**src/rtl/brush_stamp_ctrl.sv**
```systemverilog
`default_nettype none
// ============================================================================
// Module      : brush_stamp_ctrl
// Description : Sequences the single framebuffer write port of the drawing
//               canvas. While the pen is down it stamps a (2w+1)x(2w+1) brush
//               around the cursor, one pixel slot per accepted cycle, with
//               out-of-canvas slots clipped. A latched clear request sweeps
//               the whole framebuffer with CLEAR_COLOR. The framebuffer
//               writes use a valid/ready handshake.
//               Optional feature macro: ROUND_BRUSH_EN (circular brush mask).
// Revision    : 1.0 - initial release
// ============================================================================
module brush_stamp_ctrl #(
   parameter int         H_RES       = 640,
   parameter int         V_RES       = 360,
   parameter int         ADDR_W      = 18,
   parameter logic [3:0] CLEAR_COLOR = 4'd0
) (
   input  logic              clk_in,
   input  logic              rst_in,
   input  logic [9:0]        cursor_x_in,
   input  logic [8:0]        cursor_y_in,
   input  logic [3:0]        color_in,
   input  logic [2:0]        width_in,
   input  logic              pen_down_in,
   input  logic              clear_in,
   input  logic              fb_ready_in,
   output logic [ADDR_W-1:0] fb_addr_out,
   output logic [3:0]        fb_data_out,
   output logic              fb_we_out,
   output logic              busy_out,
   output logic              clear_done_out
);

   typedef enum logic [1:0] {
      ST_IDLE  = 2'd0,
      ST_STAMP = 2'd1,
      ST_CLEAR = 2'd2
   } state_t;

   localparam logic [ADDR_W-1:0] C_H_RES     = ADDR_W'(H_RES);
   localparam logic [ADDR_W-1:0] C_LAST_ADDR = ADDR_W'(H_RES * V_RES - 1);
   localparam logic [9:0]        C_X_LIM     = 10'(H_RES);
   localparam logic [9:0]        C_Y_LIM     = 10'(V_RES);

   // Evaluates one brush slot: returns {write_enable, pixel_address}.
   // Coordinates are extended to signed 11 bits so negative offsets clip.
   function automatic logic [ADDR_W:0] slot_eval(
      input logic [9:0]        x,
      input logic [8:0]        y,
      input logic signed [3:0] dx,
      input logic signed [3:0] dy,
      input logic              hit
   );
      logic signed [10:0] px;
      logic signed [10:0] py;
      logic               in_bounds;
      logic [ADDR_W-1:0]  addr;
      px        = $signed({1'b0, x}) + $signed({{7{dx[3]}}, dx});
      py        = $signed({2'b00, y}) + $signed({{7{dy[3]}}, dy});
      in_bounds = !px[10] && (px[9:0] < C_X_LIM) && !py[10] && (py[9:0] < C_Y_LIM);
      addr      = ADDR_W'(py[9:0]) * C_H_RES + ADDR_W'(px[9:0]);
      return {in_bounds & hit, addr};
   endfunction

`ifdef ROUND_BRUSH_EN
   // Circular mask: slot is inside the brush when dx^2 + dy^2 <= w^2.
   function automatic logic round_hit(
      input logic signed [3:0] dx,
      input logic signed [3:0] dy,
      input logic [2:0]        w
   );
      logic [2:0] ax;
      logic [2:0] ay;
      logic [6:0] r2;
      logic [6:0] w2;
      ax = dx[3] ? 3'(-dx) : dx[2:0];
      ay = dy[3] ? 3'(-dy) : dy[2:0];
      r2 = 7'(ax) * 7'(ax) + 7'(ay) * 7'(ay);
      w2 = 7'(w) * 7'(w);
      return r2 <= w2;
   endfunction
`endif

   state_t            state_q, state_d;
   logic              clear_prev_q, clear_prev_d;
   logic              clear_pend_q, clear_pend_d;
   logic              last_valid_q, last_valid_d;
   logic [9:0]        snap_x_q, snap_x_d;
   logic [8:0]        snap_y_q, snap_y_d;
   logic [3:0]        snap_color_q, snap_color_d;
   logic [2:0]        snap_w_q, snap_w_d;
   logic [9:0]        last_x_q, last_x_d;
   logic [8:0]        last_y_q, last_y_d;
   logic [3:0]        last_color_q, last_color_d;
   logic [2:0]        last_w_q, last_w_d;
   logic signed [3:0] dx_q, dx_d;
   logic signed [3:0] dy_q, dy_d;
   logic [ADDR_W-1:0] fb_addr_q, fb_addr_d;
   logic [3:0]        fb_data_q, fb_data_d;
   logic              fb_we_q, fb_we_d;
   logic              busy_q, busy_d;
   logic              clear_done_q, clear_done_d;

   logic              w_clear_edge;
   logic              w_inputs_changed;
   logic              w_trigger;
   logic signed [3:0] w_neg_in_w;
   logic signed [3:0] w_snap_w_s;
   logic signed [3:0] w_neg_snap_w;
   logic              w_last_col;
   logic              w_last_slot;
   logic signed [3:0] w_nxt_dx;
   logic signed [3:0] w_nxt_dy;
   logic              w_first_hit;
   logic              w_next_hit;
   logic [ADDR_W:0]   w_first_slot;
   logic [ADDR_W:0]   w_next_slot;

   // Trigger detection and slot iteration helpers (first slot from live inputs, next slot from snapshot).
   always_comb begin
      w_clear_edge     = clear_in & ~clear_prev_q;
      w_inputs_changed = (cursor_x_in != last_x_q) || (cursor_y_in != last_y_q) ||
                         (color_in != last_color_q) || (width_in != last_w_q);
      w_trigger        = pen_down_in && (!last_valid_q || w_inputs_changed);
      w_neg_in_w       = -$signed({1'b0, width_in});
      w_snap_w_s       = $signed({1'b0, snap_w_q});
      w_neg_snap_w     = -w_snap_w_s;
      w_last_col       = (dx_q == w_snap_w_s);
      w_last_slot      = w_last_col && (dy_q == w_snap_w_s);
      w_nxt_dx         = w_last_col ? w_neg_snap_w : dx_q + 4'sd1;
      w_nxt_dy         = w_last_col ? dy_q + 4'sd1 : dy_q;
`ifdef ROUND_BRUSH_EN
      w_first_hit      = round_hit(w_neg_in_w, w_neg_in_w, width_in);
      w_next_hit       = round_hit(w_nxt_dx, w_nxt_dy, snap_w_q);
`else
      w_first_hit      = 1'b1;
      w_next_hit       = 1'b1;
`endif
      w_first_slot     = slot_eval(cursor_x_in, cursor_y_in, w_neg_in_w, w_neg_in_w, w_first_hit);
      w_next_slot      = slot_eval(snap_x_q, snap_y_q, w_nxt_dx, w_nxt_dy, w_next_hit);
   end

   // Next-state logic; outputs are computed for the cycle after the transition.
   always_comb begin
      state_d      = state_q;
      clear_prev_d = clear_in;
      clear_pend_d = clear_pend_q;
      last_valid_d = last_valid_q;
      snap_x_d     = snap_x_q;
      snap_y_d     = snap_y_q;
      snap_color_d = snap_color_q;
      snap_w_d     = snap_w_q;
      last_x_d     = last_x_q;
      last_y_d     = last_y_q;
      last_color_d = last_color_q;
      last_w_d     = last_w_q;
      dx_d         = dx_q;
      dy_d         = dy_q;
      fb_addr_d    = fb_addr_q;
      fb_data_d    = fb_data_q;
      fb_we_d      = fb_we_q;
      busy_d       = busy_q;
      clear_done_d = 1'b0;

      unique case (state_q)
         ST_IDLE: begin
            if (w_clear_edge) begin
               clear_pend_d = 1'b1;
            end
            if (!pen_down_in) begin
               last_valid_d = 1'b0;
            end
            if (clear_pend_q) begin
               // Pending clear wins; any edge seen this cycle is folded into it.
               clear_pend_d = 1'b0;
               state_d      = ST_CLEAR;
               fb_addr_d    = '0;
               fb_data_d    = CLEAR_COLOR;
               fb_we_d      = 1'b1;
               busy_d       = 1'b1;
            end else if (w_trigger) begin
               state_d      = ST_STAMP;
               snap_x_d     = cursor_x_in;
               snap_y_d     = cursor_y_in;
               snap_color_d = color_in;
               snap_w_d     = width_in;
               dx_d         = w_neg_in_w;
               dy_d         = w_neg_in_w;
               fb_we_d      = w_first_slot[ADDR_W];
               fb_addr_d    = w_first_slot[ADDR_W-1:0];
               fb_data_d    = color_in;
               busy_d       = 1'b1;
            end else begin
               fb_we_d      = 1'b0;
               busy_d       = 1'b0;
            end
         end

         ST_STAMP: begin
            if (w_clear_edge) begin
               clear_pend_d = 1'b1;
            end
            // A clipped/masked slot (we=0) always advances; a write advances when accepted.
            if (!fb_we_q || fb_ready_in) begin
               if (w_last_slot) begin
                  state_d      = ST_IDLE;
                  last_x_d     = snap_x_q;
                  last_y_d     = snap_y_q;
                  last_color_d = snap_color_q;
                  last_w_d     = snap_w_q;
                  last_valid_d = 1'b1;
                  fb_we_d      = 1'b0;
                  fb_addr_d    = '0;
                  fb_data_d    = '0;
                  busy_d       = 1'b0;
               end else begin
                  dx_d         = w_nxt_dx;
                  dy_d         = w_nxt_dy;
                  fb_we_d      = w_next_slot[ADDR_W];
                  fb_addr_d    = w_next_slot[ADDR_W-1:0];
               end
            end
         end

         ST_CLEAR: begin
            // Clear edges arriving during the sweep are absorbed.
            if (fb_ready_in) begin
               if (fb_addr_q == C_LAST_ADDR) begin
                  state_d      = ST_IDLE;
                  clear_done_d = 1'b1;
                  last_valid_d = 1'b0;
                  fb_we_d      = 1'b0;
                  fb_addr_d    = '0;
                  fb_data_d    = '0;
                  busy_d       = 1'b0;
               end else begin
                  fb_addr_d    = fb_addr_q + 1'b1;
               end
            end
         end

         default: begin
            state_d = ST_IDLE;
            fb_we_d = 1'b0;
            busy_d  = 1'b0;
         end
      endcase
   end

   // State and output registers with synchronous reset.
   always_ff @(posedge clk_in) begin
      if (rst_in) begin
         state_q      <= ST_IDLE;
         clear_prev_q <= 1'b0;
         clear_pend_q <= 1'b0;
         last_valid_q <= 1'b0;
         snap_x_q     <= '0;
         snap_y_q     <= '0;
         snap_color_q <= '0;
         snap_w_q     <= '0;
         last_x_q     <= '0;
         last_y_q     <= '0;
         last_color_q <= '0;
         last_w_q     <= '0;
         dx_q         <= '0;
         dy_q         <= '0;
         fb_addr_q    <= '0;
         fb_data_q    <= '0;
         fb_we_q      <= 1'b0;
         busy_q       <= 1'b0;
         clear_done_q <= 1'b0;
      end else begin
         state_q      <= state_d;
         clear_prev_q <= clear_prev_d;
         clear_pend_q <= clear_pend_d;
         last_valid_q <= last_valid_d;
         snap_x_q     <= snap_x_d;
         snap_y_q     <= snap_y_d;
         snap_color_q <= snap_color_d;
         snap_w_q     <= snap_w_d;
         last_x_q     <= last_x_d;
         last_y_q     <= last_y_d;
         last_color_q <= last_color_d;
         last_w_q     <= last_w_d;
         dx_q         <= dx_d;
         dy_q         <= dy_d;
         fb_addr_q    <= fb_addr_d;
         fb_data_q    <= fb_data_d;
         fb_we_q      <= fb_we_d;
         busy_q       <= busy_d;
         clear_done_q <= clear_done_d;
      end
   end

   assign fb_addr_out    = fb_addr_q;
   assign fb_data_out    = fb_data_q;
   assign fb_we_out      = fb_we_q;
   assign busy_out       = busy_q;
   assign clear_done_out = clear_done_q;

endmodule
`default_nettype wire

```
**config.mk**
```make
export PLATFORM = ihp-sg13g2
export DESIGN_NAME = brush_stamp_ctrl
export DESIGN_NICKNAME = d
export VERILOG_FILES = /design/src/rtl/brush_stamp_ctrl.sv
export SDC_FILE = /design/constraint.sdc
export NUM_CORES = 1
export LEC_CHECK = 0
export BUFFER_PORTS_ARGS = -buffer_cell sg13g2_buf_2
export CORE_ASPECT_RATIO = 1.4
export CORE_MARGIN = 25
export CORE_UTILIZATION = 50
export CTS_CLUSTER_SIZE = 7
export DETAILED_ROUTE_END_ITERATION = 6
export PLACE_DENSITY = 0.74
export SLEW_MARGIN = 20
export SYNTH_ARGS = -nofsm -noshare
export SYNTH_HDL_FRONTEND = slang
export SYNTH_SLANG_ARGS = --single-unit
```
**constraint.sdc**
```tcl
create_clock -name clk_in -period 3 [get_ports clk_in]
set_input_delay 0.15 -clock clk_in [delete_from_list [all_inputs] [get_ports clk_in]]
set_output_delay 0.15 -clock clk_in [all_outputs]
set_load 0.01 [all_outputs]
```
# Word level (Yosys, flattened, before mapping)
# Cells that the tools add are included.
word_totals:
  reg_bits: 90
  input_bits: 31
  wordCells: 145
  output_inout_bits: 25
classes:
  bitwise: 5
  n_mux: 52
  reduce_logical: 33
  eq_ne: 19
  n_lt_le_gt_ge: 4
  add_sub_neg: 11
  mul: 2
ops:
  columns: ["op", "n"]
  rows:
  - ["$mux W18", 6]
  - ["$mux W4", 14]
  - ["$pmux W18 S3", 1]
  - ["$add A18 B10 Y18", 2]
  - ["$add A10 B4 Y11", 2]
  - ["$add A11 B4 Y11", 2]
  - ["$mul A10 B3 Y11 const B", 2]
  - ["$lt A10 B10 Y1 const B", 2]
  - ["$lt A10 B9 Y1 const B", 2]
  - ["$add A18 B1 Y18 const B", 1]
  - ["$eq A18 B18 Y1 const B", 1]
  - ["$ne A2 B2 Y1 const B", 9]
  - ["$mux W1", 17]
  - ["$pmux W4 S2", 2]
  - ["$mux W2", 6]
  - ["$pmux W4 S3", 1]
  - ["$reduce_and A6 Y1", 2]
  - ["$ne A10 B10 Y1", 1]
  - ["$reduce_and A5 Y1", 2]
  - ["$ne A9 B9 Y1", 1]
  - ["$pmux W1 S3", 3]
  - ["$reduce_and A3 Y1", 3]
  - ["$add A4 B2 Y4 const B", 2]
  - ["$eq A4 B4 Y1", 2]
  - ["19 further kinds", 40]

# Logic depth before layout (Yosys ltp)
# Gate-level depths: netlist (run 1).
logic_depth:
  ltp_word: 10
  mapped_depth: 19
  ltp_nobuf: 14

# Least setup slack after synthesis (run 1)
# No wires, ideal clock.
synth_timing:
  kind: "reg2reg"
  start: "reg snap_w_q[2]"
  end: "reg fb_addr_q[17] (netlist: fb_addr_out[17])"
  slack_ns: 0.463
  required_time_ns: 2.873
  synth_period_minus_slack_ns: 2.537
  t_arrival_ns: 2.410
  path_stages_with_launch: 19
  n_path_buf: 4
  cell_sequence: "dfrbpq_1 -> buf_8 -> xor2_1 -> nor4_2 -> buf_4 -> a21o_1 -> buf_4 -> nand3_1 -> buf_2 -> mux2_1 -> xnor2_1 -> mux2_1 -> a22oi_1 -> nand3b_1 -> a21oi_2 -> nand2_2 -> a221oi_1 -> a21o_1 -> nand3_1"
synth_via:
  elab_chain_cells: 8
synth_rtl:
  columns: ["item", "line", "source"]
  rows:
  - ["start: declaration", "92", "logic [2:0] snap_w_q, snap_w_d;"]
  - ["start signal: assignment", "281", "snap_w_q <= snap_w_d;"]
  - ["$eq A4 B4 Y1", "129", "w_last_col = (dx_q == w_snap_w_s);"]
  - ["$mux W4", "132", "w_nxt_dy = w_last_col ? dy_q + 4'sd1 : dy_q;"]
  - ["$add A10 B4 Y11", "60", "py = $signed({2'b00, y}) + $signed({{7{dy[3]}}, dy});"]
  - ["$mul A10 B3 Y11", "62", "addr = ADDR_W'(py[9:0]) * C_H_RES + ADDR_W'(px[9:0]);"]
  - ["$add A18 B10 Y18", "62", null]
  - ["$mux W18 *", "206", "if (w_last_slot) begin"]
  - ["$mux W18 *", "205", "if (!fb_we_q || fb_ready_in) begin"]
  - ["$pmux W18 S3 *", "166", "unique case (state_q)"]
  - ["end signal: assignment", "288", "fb_addr_q <= fb_addr_d;"]
  - ["end: declaration", "99", "logic [ADDR_W-1:0] fb_addr_q, fb_addr_d;"]
# Mark *: on every way between the ends. The rest lies on a longest branch, timed or not. The select of a mux whose other input is x is not followed.
# A chain may end at the register's enable or synchronous reset.

# Final worst setup path (run 1)
layout_timing:
  start: "reg snap_w_q[1]"
  end: "reg fb_addr_q[16] (netlist: fb_addr_out[16])"
# Same word-level chain as after synthesis.

==> results.sh, run 1 <==
export IMPL_status="complete, but fails checks"
export IMPL_violations="fanout limit"
export IMPL_drv_cap=0
export IMPL_final_area_um2=18200
export IMPL_crit_arrival_ps=2980
export IMPL_cp_required_ps=3170
export IMPL_firstDrtPassIters=5
export IMPL_via_per_inst=6.63
export IMPL_r2r_start="snap_w_q[1]"
export IMPL_clock_sinks=90
export IMPL_reg2reg_to="fb_addr_out[16]"
export IMPL_ys_types=36
export IMPL_tap_cell_count=0
export IMPL_top_usage_layer="Metal2"
export IMPL_final_cell_mix="199 x nand2_1, 135 x a21oi_1, 130 x o21ai_1, 125 x buf_1, 105 x nor2_1"
export IMPL_gr_usage_metal2_pct=27.0
export IMPL_vias=9938
export IMPL_cts_buffers=17
export IMPL_fin_crit_sh_pct=93.7
export IMPL_placed_area_um2=17300
export IMPL_final_common_cell="nand2_1"
export IMPL_clk_path_buf_depth=2
export IMPL_fin_skew_ps=9.67
export IMPL_grt_overflow_total=0
export IMPL_clk_latency_ps=300
export IMPL_finalPower_mw=7.43
export IMPL_yosysSeqAreaShare_pct=27.0
export IMPL_fmax_mhz=356
export IMPL_critPathLaunchType="flop"
export IMPL_cts_root_buf="buf_8"
export IMPL_die_area_um2=53500
export IMPL_yosysWarnings=1
export IMPL_hpwl_um=31700
export IMPL_die_w_um=203
export IMPL_min_to="fb_addr_out[6]"
export IMPL_rsz0062_at_grt="yes"
export IMPL_dp_cells=1464
export IMPL_fin_cells=1499
export IMPL_syn_inst=1337
export IMPL_maxSlewHeadroom_pct=80.9
export IMPL_gp_congestion=0.480
export IMPL_metal3_length_um=14700
export IMPL_cts_tree="built"
export IMPL_synth_compound_area_share_pct=21.5
export IMPL_metal4_usage_pct=0.649
export IMPL_hp_class="in2reg"
export IMPL_hold_viol=0
export IMPL_nets=1526
export IMPL_drc=0
export IMPL_period_minus_slack_ps=2810
export IMPL_drv_fanout=1
export IMPL_drive_gt1_share_pct=6.40
export IMPL_antenna_cells=0
export IMPL_avgSynthCellArea_um2=12.2
export IMPL_htreeDepth=4
export IMPL_path_class="reg2reg"
export IMPL_avgRoutedWirePerCell_um=26.2
export IMPL_routed_wl_um=39200
export IMPL_grt_pass1_vias=8832
export IMPL_grt_pass1_wl_um=59700
export IMPL_ant_nets=0
export IMPL_r2r_slack_ps=190
export IMPL_whs_path_depth=2
export IMPL_min_from="rst_in"
export IMPL_muxShareOfSynthArea_pct=1.67
export IMPL_cellPowerDensity_nw_per_um2=408
export IMPL_synthSimpleGateAreaFrac_pct=30.7
export IMPL_grtUsageTotal_pct=9.53
export IMPL_grt_max_degree=17
export IMPL_core_area_um2=32200
export IMPL_portBuffers=55
export IMPL_timing_final_ws_setup_ps=188
export IMPL_drv_slew=0
export IMPL_worst_ir_drop_vdd_mv=9.90
export IMPL_cp_max_fo=7
export IMPL_area_growth_pct=11.5
export IMPL_start_util_pct=50.7
export IMPL_r2r_cells=15
export IMPL_synth_xor_area_share_pct=11.3
export IMPL_leakage_nw=947
export IMPL_synth_comb_area_leader="simple AND/OR/NAND/NOR gates"
export IMPL_metal3_usage_pct=12.3
export IMPL_finish_utilization_pct=56.5
export IMPL_worst_slew_pin_slew_ps=480
export IMPL_setup_viol=0
export IMPL_io_pins=56
export IMPL_drt_initial_drc_count=893
export IMPL_dp_slack_ps=119
export IMPL_ys_ff_latch=90
export IMPL_wl_metal4_um=3930
export IMPL_path_clk_slew_ps=30
export IMPL_synth_cell_area_um2=16300
export IMPL_crit_path_end_kind="flop"
export IMPL_antenna_found_initial=0
export IMPL_fp_dieH_um=264
export IMPL_metal2_length_um=20500
export IMPL_num_rows=56
## through the flow
step	hold WS, ps	setup TNS, ps
after global routing	30.5	-13.8
after global placement	284	0
after floorplan	240	0
after detailed placement	291	0
final	50.5	0
after CTS	19.0	0
## kinds of logic (layout without fill, tap and decap cells)
group                     after synthesis  in the layout
xor gates and xnor gates              127            127
DFF                                    90             90
and+or+nand+nor                       578            578
buffers and inverters                 173            246
other                                   1             90
AOI/OAI and AO/OA                     353            353
muxes                                  15             15
## final cells by class
class	instances	area, µm²
clock inverter	6	32.7
fill	1880	14000
inverter	37	201
clock buffer	17	749
timing repair buffer	186	1490
multi-input combinational	1073	10700
sequential	90	4410
tie	90	653
## layer usage
layer / up-vias / share of wire [%]
Metal5: - / 0.16
Metal4: 7 / 10
Metal1: 4881 / -
Metal3: 559 / 37
Metal2: 4491 / 52
## cells in the mapped netlist
cell type  instances  area share, %
nand2_1          199            8.8
a21oi_1          136            7.6
o21ai_1          130            7.2
buf_1            124            5.5
nor2_1           105            4.7
dfrbpq_1          90             27
xnor2_1           87            7.7
nand3_1           44            2.4
nor3_1            40            2.2
xor2_1            40            3.6
inv_1             37            1.2
nand2b_1          33            1.8
a22oi_1           32            2.1
and2_1            27            1.5
nand4_1           26            1.7
a21o_1            25            1.9
a221oi_1          25            2.2
nor4_1            22            1.5
nor2b_1           18            1.0
mux2_1            15            1.7
and3_1            14            1.1
or2_1             13           0.72
or3_1              9           0.70
nand3b_1           8           0.62
and4_1             6           0.53
a21oi_2            5           0.44
buf_2              5           0.28
buf_4              5           0.44
or4_1              5           0.44
nor4_2             3           0.40
buf_8              2           0.29
nand2_2            2           0.13
nor3_2             2           0.20
nand2b_2           1          0.089
nor2_2             1          0.067
tiehi              1          0.044
## worst max-delay path by stage
stage,from,slack [ps],endpoint
6_report,snap_w_q[1],190,fb_addr_out[16]
5_1_grt,snap_w_q[1],-10,fb_addr_out[16]
4_1_cts,snap_w_q[1],120,fb_addr_out[17]
3_5_place_dp,snap_w_q[1],120,fb_addr_out[17]
3_3_place_gp,snap_w_q[1],220,fb_addr_out[17]
2_1_floorplan,snap_w_q[2],460,fb_addr_out[17]
## registers in the layout (all words and copies together) (netlist names)
name	flops
fb_addr_out	18
last_x_q	10
snap_x_q	10
last_y_q	9
snap_y_q	9
dx_q	4
dy_q	4
fb_data_out	4
last_color_q	4
snap_color_q	4
last_w_q	3
snap_w_q	3
state_q	2
busy_out	1
clear_done_out	1
clear_pend_q	1
clear_prev_q	1
fb_we_out	1
last_valid_q	1
## worst max-delay path, cell delays in order (launching register included)
cell and delay, ps:
dfrbpq_1 260, xor2_1 150, or4_1 320, nor3_2 250, nor2_2 100, buf_1 150, xnor2_1 120, a21o_1 130
a221oi_1 240, xor2_1 210, nand4_1 180, nand2b_1 120, xnor2_1 120, xnor2_1 130, a22oi_1 110, a21oi_1 100
## report_power, final
part | internal (mW) | switching [mW] | total (mW)
clock | 0.804 | 0.398 | 1.20
sequential | 2.02 | 0.231 | 2.25
combinational | 1.46 | 2.51 | 3.97
total | 4.29 | 3.14 | 7.43
## repair_timing
item / 4_1_cts / 5_1_grt
gates resized for setup: 0 / 6
setup buffers: 0 / 11
hold buffers: 1 / 0
hold endpoints to repair: 1 / 0
endpoints found under the setup margin: 0 / 6
Power figures use the tool's default switching activity.
==> inputs of run 2 (changes only) <==
- ABC_AREA: unset -> 1
- PLACE_DENSITY: 0.74 -> 0.75
==> run 2 against run 1 <==
Effect of this change: the flow finishes with violations (fanout limit, setup timing); global-route usage decreased by 0.75 points; register-to-register slack worse by 190 ps; sequential cell count unchanged; critical path type unchanged; sequential share of layout area is 4.3 points higher; die area shrank 15%; core utilization rose by 3.4 points; design area shrank 15%; cell count is 13% lower; clock power about the same.
==> results.sh, run 2 <==
export IMPL_ys_ff_latch=90
export IMPL_drv_cap=0
export IMPL_routed_wl_um=30400
export IMPL_r2r_slack_ps=-3
export IMPL_rsz0062_at_grt="yes"
export IMPL_io_pins=56
export IMPL_r2r_cells=24
export IMPL_cellPowerDensity_nw_per_um2=326
export IMPL_netlist_top_cells_count="152 x inv_1, 143 x nand2_1, 115 x a21oi_1"
export IMPL_metal4_usage_pct=0.579
export IMPL_grtUsageTotal_pct=8.78
export IMPL_via_per_inst=5.88
export IMPL_firstDrtPassIters=4
export IMPL_antenna_cells=0
export IMPL_cts_root_buf="buf_8"
export IMPL_fp_dieH_um=242
export IMPL_metal3_usage_pct=12.4
export IMPL_min_to="fb_data_out[3]"
export IMPL_grt_max_degree=17
export IMPL_drv_slew=0
export IMPL_antenna_found_initial=0
export IMPL_fill_cells=1517
export IMPL_setup_viol=1
export IMPL_ys_top_cells_by_area="dfrbpq_1 33%, a21oi_1 7.9%, nand2_1 7.9%"
export IMPL_yosysWarnings=1
export IMPL_fin_skew_ps=8.32
export IMPL_ys_types=35
export IMPL_drt_initial_drc_count=567
export IMPL_fmax_mhz=333
export IMPL_reg2reg_to="fb_addr_out[17]"
export IMPL_period_minus_slack_ps=3000
export IMPL_multi_input_area_um2=7480
export IMPL_grt_pass1_vias=7005
export IMPL_metal3_length_um=11900
export IMPL_drv_fanout=1
export IMPL_fin_cells=1299
export IMPL_ant_nets=0
export IMPL_r2r_start="dx_q[1]"
export IMPL_min_from="color_in[3]"
export IMPL_path_class="reg2reg"
export IMPL_hold_viol=0
export IMPL_grt_overflow_total=0
export IMPL_avgRoutedWirePerCell_um=23.4
export IMPL_cp_max_fo=5
export IMPL_avgSynthCellArea_um2=12.3
export IMPL_yosysTopAreaCell="dfrbpq_1"
export IMPL_synth_most_common_cell="inv_1"
export IMPL_fin_crit_sh_pct=100
export IMPL_clk_path_buf_depth=2
export IMPL_num_rows=50
export IMPL_grt_pass1_wl_um=45900
export IMPL_nets=1326
export IMPL_maxSlewHeadroom_pct=85.3
export IMPL_cts_tree="built"
export IMPL_gp_congestion=0.495
export IMPL_tap_cell_count=0
export IMPL_drc=0
export IMPL_start_util_pct=51.1
export IMPL_crit_path_end_kind="flop"
export IMPL_area_growth_pct=17.2
export IMPL_critPathLaunchType="flop"
export IMPL_dp_cells=1240
export IMPL_whs_path_depth=3
export IMPL_final_common_cell="inv_1"
export IMPL_synth_cell_area_um2=13200
export IMPL_largest_reg_flops=18
export IMPL_die_w_um=187
export IMPL_path_clk_slew_ps=30
export IMPL_worst_ir_drop_vdd_mv=11.4
export IMPL_finish_utilization_pct=59.9
export IMPL_top_usage_layer="Metal2"
export IMPL_regArea_um2=4420
export IMPL_wl_metal4_um=2100
export IMPL_ys_flop_type="dfrbpq_1"
export IMPL_clock_sinks=90
export IMPL_yosysSeqAreaShare_pct=33.4
export IMPL_syn_inst=1075
export IMPL_synth_top_area_share_pct=33.4
export IMPL_worst_slew_pin_slew_ps=369
export IMPL_metal2_length_um=16300
export IMPL_leakage_nw=711
export IMPL_timing_final_ws_setup_ps=-2.63
export IMPL_hpwl_um=24500
export IMPL_die_area_um2=45400
export IMPL_vias=7644
export IMPL_htreeDepth=4
export IMPL_clk_latency_ps=300
export IMPL_hp_class="in2reg"
export IMPL_violations="fanout limit, setup timing"
export IMPL_core_area_um2=25900
export IMPL_crit_arrival_ps=3170
export IMPL_final_cell_mix="157 x inv_1, 135 x nand2_1, 113 x a21oi_1, 99 x nor2_1, 93 x o21ai_1"
export IMPL_status="complete, but fails checks"
export IMPL_cp_required_ps=3170
export IMPL_portBuffers=55
export IMPL_cts_buffers=17
export IMPL_drive_gt1_share_pct=12.0
export IMPL_gr_usage_metal2_pct=23.6
run 2: metrics by stage:
step	setup WS, ps	instance area, µm²	total power, mW	hold slack, ps	setup TNS [ps]
detailed placement	-31.5	14300	3.74	296	-31.5
CTS	15.7	15200	4.97	46.4	0
finish	-2.63	15500	5.06	81.7	-2.63
global placement	23.9	14300	3.69	287	0
global route	-223	15500	5.36	40.2	-580
floorplan	249	13900	3.30	240	0
run 2: worst max-delay path by stage:
stage,startpoint,end,slack (ps),cells past startpoint
floorplan,snap_w_q[1],fb_addr_out[17],250,24
global placement,snap_w_q[1],fb_addr_out[17],20,23
detailed placement,snap_w_q[2],fb_addr_out[17],-30,24
CTS,snap_w_q[2],fb_addr_out[17],20,25
global route,dx_q[1],fb_addr_out[17],-220,26
finish,dx_q[1],fb_addr_out[17],-3,24
run 2: power breakdown:
group	internal, mW	total (mW)	switching (mW)
combinational	0.747	1.90	1.16
clock	0.804	1.20	0.399
sequential	1.84	1.95	0.110
run 2: repair_timing:
item                                   CTS  global route
pin swaps                                4            23
endpoints found under the hold margin    2             0
gates resized for setup                  1            31
setup buffers                            6            27
hold buffers                             3             0
setup endpoints to repair                2             6
run 2: routing by layer:
layer | share of wire (%) | vias to the layer above
Metal1 | - | 3948
Metal2 | 54 | 3415
Metal3 | 39 | 275
Metal4 | 6.9 | 6
Metal5 | 0.15 | -
run 2: cells by family (layout without fill, tap and decap cells):
| logic type | Yosys count | after routing | share of synthesized area (%) |
|---|---|---|---|
| compound gates | 248 | 248 | 18.2 |
| simple gates | 451 | 451 | 28.6 |
| xor+xnor | 84 | 84 | 9.22 |
| flops | 90 | 90 | 33.4 |
| buf+inv | 201 | 336 | 10.6 |
| other cells | 1 | 90 | 0.0549 |
run 2: layout make-up:
type | instances | share of cell area [%]
Clock buffer | 17 | 4.84
Tie cell | 90 | 4.21
Sequential cell | 90 | 28.5
Inverter | 158 | 5.68
Clock inverter | 6 | 0.211
Multi-Input combinational cell | 783 | 48.3
Timing Repair Buffer | 155 | 8.28
run 2: worst max-delay path, stage by stage, from the launching register on:
cell and delay, ps:
dfrbpq_2 210, xnor2_1 140, nand2_2 80, nor3_2 190
nand3_1 190, buf_2 130, xnor2_1 140, nor2_2 70
o21ai_1 170, nand2_2 90, nand3_1 80, buf_1 90
nand3_1 120, nand2_2 100, nand2_2 60, a21oi_1 120
a21oi_2 60, o21ai_1 150, xor2_1 150, nand3_1 150
nor2_2 80, nand2_2 70, nand2_2 30, nand3_1 120
a21oi_2 90
==> inputs of run 3 (changes only) <==
- ABC_AREA: 1 -> 0
- BUFFER_PORTS_ARGS: -buffer_cell sg13g2_buf_2 -> -buffer_cell sg13g2_buf_1
- PLACE_DENSITY: 0.75 -> 0.74
==> run 3 against run 2 <==
Effect of this change: the flow finishes with violations (fanout limit); sequential share of layout area fell by 4.1 points; cell count up 15%; worst setup slack better by 230 ps; non-clock buffer count rose by 32; global-route usage up 0.79 points; design area increased by 17%; die area increased by 18%; combinational power rose by 110%; clock skew increased by 2.5 ps; fmax increased by 8.3%; core utilization fell by 3.8 points; highest routed layer unchanged.
==> results.sh, run 3 (same netlist as run 1, synthesis figures left out) <==
export IMPL_status="complete, but fails checks"
export IMPL_violations="fanout limit"
export IMPL_crit_family="simple AND/OR/NAND/NOR gates"
export IMPL_avgRoutedWirePerCell_um=25.9
export IMPL_portBuffers=55
export IMPL_fin_crit_sh_pct=92.5
export IMPL_setup_tns_ps=0
export IMPL_min_from="color_in[2]"
export IMPL_clock_sinks=90
export IMPL_drv_slew=0
export IMPL_grt_overflow_total=0
export IMPL_cts_buffers=17
export IMPL_cts_root_buf="buf_8"
export IMPL_cpMaxStageDelayCell="or4_1"
export IMPL_hold_viol=0
export IMPL_cp_max_fo=7
export IMPL_final_cell_mix="199 x nand2_1, 184 x buf_1, 136 x a21oi_1, 130 x o21ai_1, 105 x nor2_1"
export IMPL_worst_slew_pin_slew_ps=512
export IMPL_core_area_um2=32200
export IMPL_htreeDepth=4
export IMPL_cts_tree="built"
export IMPL_routed_wl_um=38900
export IMPL_finalPower_mw=7.37
export IMPL_r2r_start="snap_w_q[1]"
export IMPL_setup_viol=0
export IMPL_period_minus_slack_ps=2770
export IMPL_drv_fanout=1
export IMPL_rsz0062_at_grt="no"
export IMPL_hp_class="in2reg"
export IMPL_cp_cell_sequence="xor2_1, buf_1, or4_1, nand3_1, nand3_1, buf_1, nor3_1, nor2_1, o21ai_1, a21o_1, nand3_1, xnor2_1, and3_1, xnor2_1, a22oi_1, a21oi_1"
export IMPL_critPathBufInv=2
export IMPL_io_pins=56
export IMPL_cp_required_ps=3170
export IMPL_drc=0
export IMPL_fmax_mhz=361
export IMPL_r2r_slack_ps=230
export IMPL_largest_reg_flops=18
export IMPL_gp_congestion=0.486
export IMPL_drt_initial_drc_count=1083
export IMPL_via_per_inst=6.68
export IMPL_ant_nets=0
export IMPL_start_util_pct=50.7
export IMPL_cellPowerDensity_nw_per_um2=407
export IMPL_clk_latency_ps=300
export IMPL_crit_arrival_ps=2950
export IMPL_drive_gt1_share_pct=2.27
export IMPL_tap_cell_count=0
export IMPL_final_common_cell="nand2_1"
export IMPL_whs_path_depth=3
export IMPL_hpwl_um=31600
export IMPL_dp_slack_ps=166
export IMPL_path_clk_slew_ps=30
export IMPL_maxSlewHeadroom_pct=79.6
export IMPL_worst_ir_drop_vdd_mv=26.0
export IMPL_path_class="reg2reg"
export IMPL_crit_path_end_kind="flop"
export IMPL_die_w_um=203
export IMPL_grt_pass1_vias=9043
export IMPL_area_growth_pct=10.7
export IMPL_antenna_cells=0
export IMPL_fin_skew_ps=10.8
export IMPL_final_area_um2=18100
export IMPL_grt_max_degree=17
export IMPL_die_area_um2=53500
export IMPL_min_to="snap_color_q[2]"
export IMPL_leakage_nw=943
export IMPL_vias=10013
export IMPL_critPathMostFrequentCell="nand3_1"
export IMPL_critPathMaxStageDelay_ps=300
export IMPL_r2r_cells=16
export IMPL_grt_pass1_wl_um=60200
export IMPL_drv_cap=0
export IMPL_critPathLaunchType="flop"
export IMPL_placed_area_um2=17200
export IMPL_nets=1527
export IMPL_fp_dieH_um=264
export IMPL_antenna_found_initial=0
export IMPL_timing_final_ws_setup_ps=226
export IMPL_firstDrtPassIters=5
export IMPL_num_rows=56
export IMPL_clk_path_buf_depth=2
export IMPL_reg2reg_to="fb_addr_out[16]"
export IMPL_grtUsageTotal_pct=9.56
==> run 3: changes by cell type in the layout (fill, tap and decap cells not counted), sizes merged, moves of 31 or more <==
cell and delta:
buf +34, inv -121, nand2 +31, o21ai +37
xnor2 +34
==> run 3: power by group <==
| part | total, mW | switching [mW] | internal (mW) |
|---|---|---|---|
| clock | 1.21 | 0.408 | 0.804 |
| sequential | 2.26 | 0.237 | 2.02 |
| combinational | 3.90 | 2.48 | 1.42 |
| total | 7.37 | 3.13 | 4.24 |
==> run 3: layout make-up <==
type                    count  area (µm²)
repair buffers            187        1380
clock inverters             6        32.7
inverters                  37         201
flip-flops and latches     90        4410
multi-input cells        1073       10700
tie cells                  90         653
fillers                  1918       14100
clock buffers              17         749
==> run 3: through the flow <==
stage | util, % | hold WS, ps | std cells
after floorplan | - | 240 | 1426
after global placement | 53.4 | 282 | 1466
after detailed placement | 53.4 | 290 | 1466
after CTS | 55.8 | 34.4 | 1490
after global routing | 56.1 | 49.4 | 1500
final | 56.1 | 66.5 | 1500
==> run 3: worst max-delay path by stage <==
stage                startpoint              end  depth (start not counted)
floorplan           snap_w_q[2]  fb_addr_out[17]                         18
global placement    snap_w_q[1]  fb_addr_out[17]                         15
detailed placement  snap_w_q[1]  fb_addr_out[17]                         15
CTS                     dx_q[1]  fb_addr_out[17]                         15
global route        snap_w_q[1]  fb_addr_out[17]                         15
finish              snap_w_q[1]  fb_addr_out[16]                         16
==> run 3: metal layers <==
layer | routed length [µm] | vias to the layer above | GRT usage [%]
Metal2 | 20500 | 4590 | 26.9
Metal1 | - | 4889 | -
Metal3 | 14900 | 530 | 12.5
Metal5 | 16 | - | 0
Metal4 | 3550 | 4 | 0.567
==> run 3: worst reg2reg max path: cells and delay by family (launching register included) <==
| kind | cells | stage delay, ps |
|---|---|---|
| flops | 1 | 250 |
| simple gates | 7 | 1300 |
| compound gates | 4 | 400 |
| buf+inv | 2 | 300 |
| xor+xnor | 3 | 400 |
==> run 3: timing repair <==
| item | 4_1_cts | 5_1_grt |
|---|---|---|
| resized for setup | 0 | 1 |
| endpoints found under the hold margin | 1 | 0 |
| setup buffers | 0 | 10 |
| endpoints found under the setup margin | 0 | 6 |
| hold buffers | 1 | 0 |
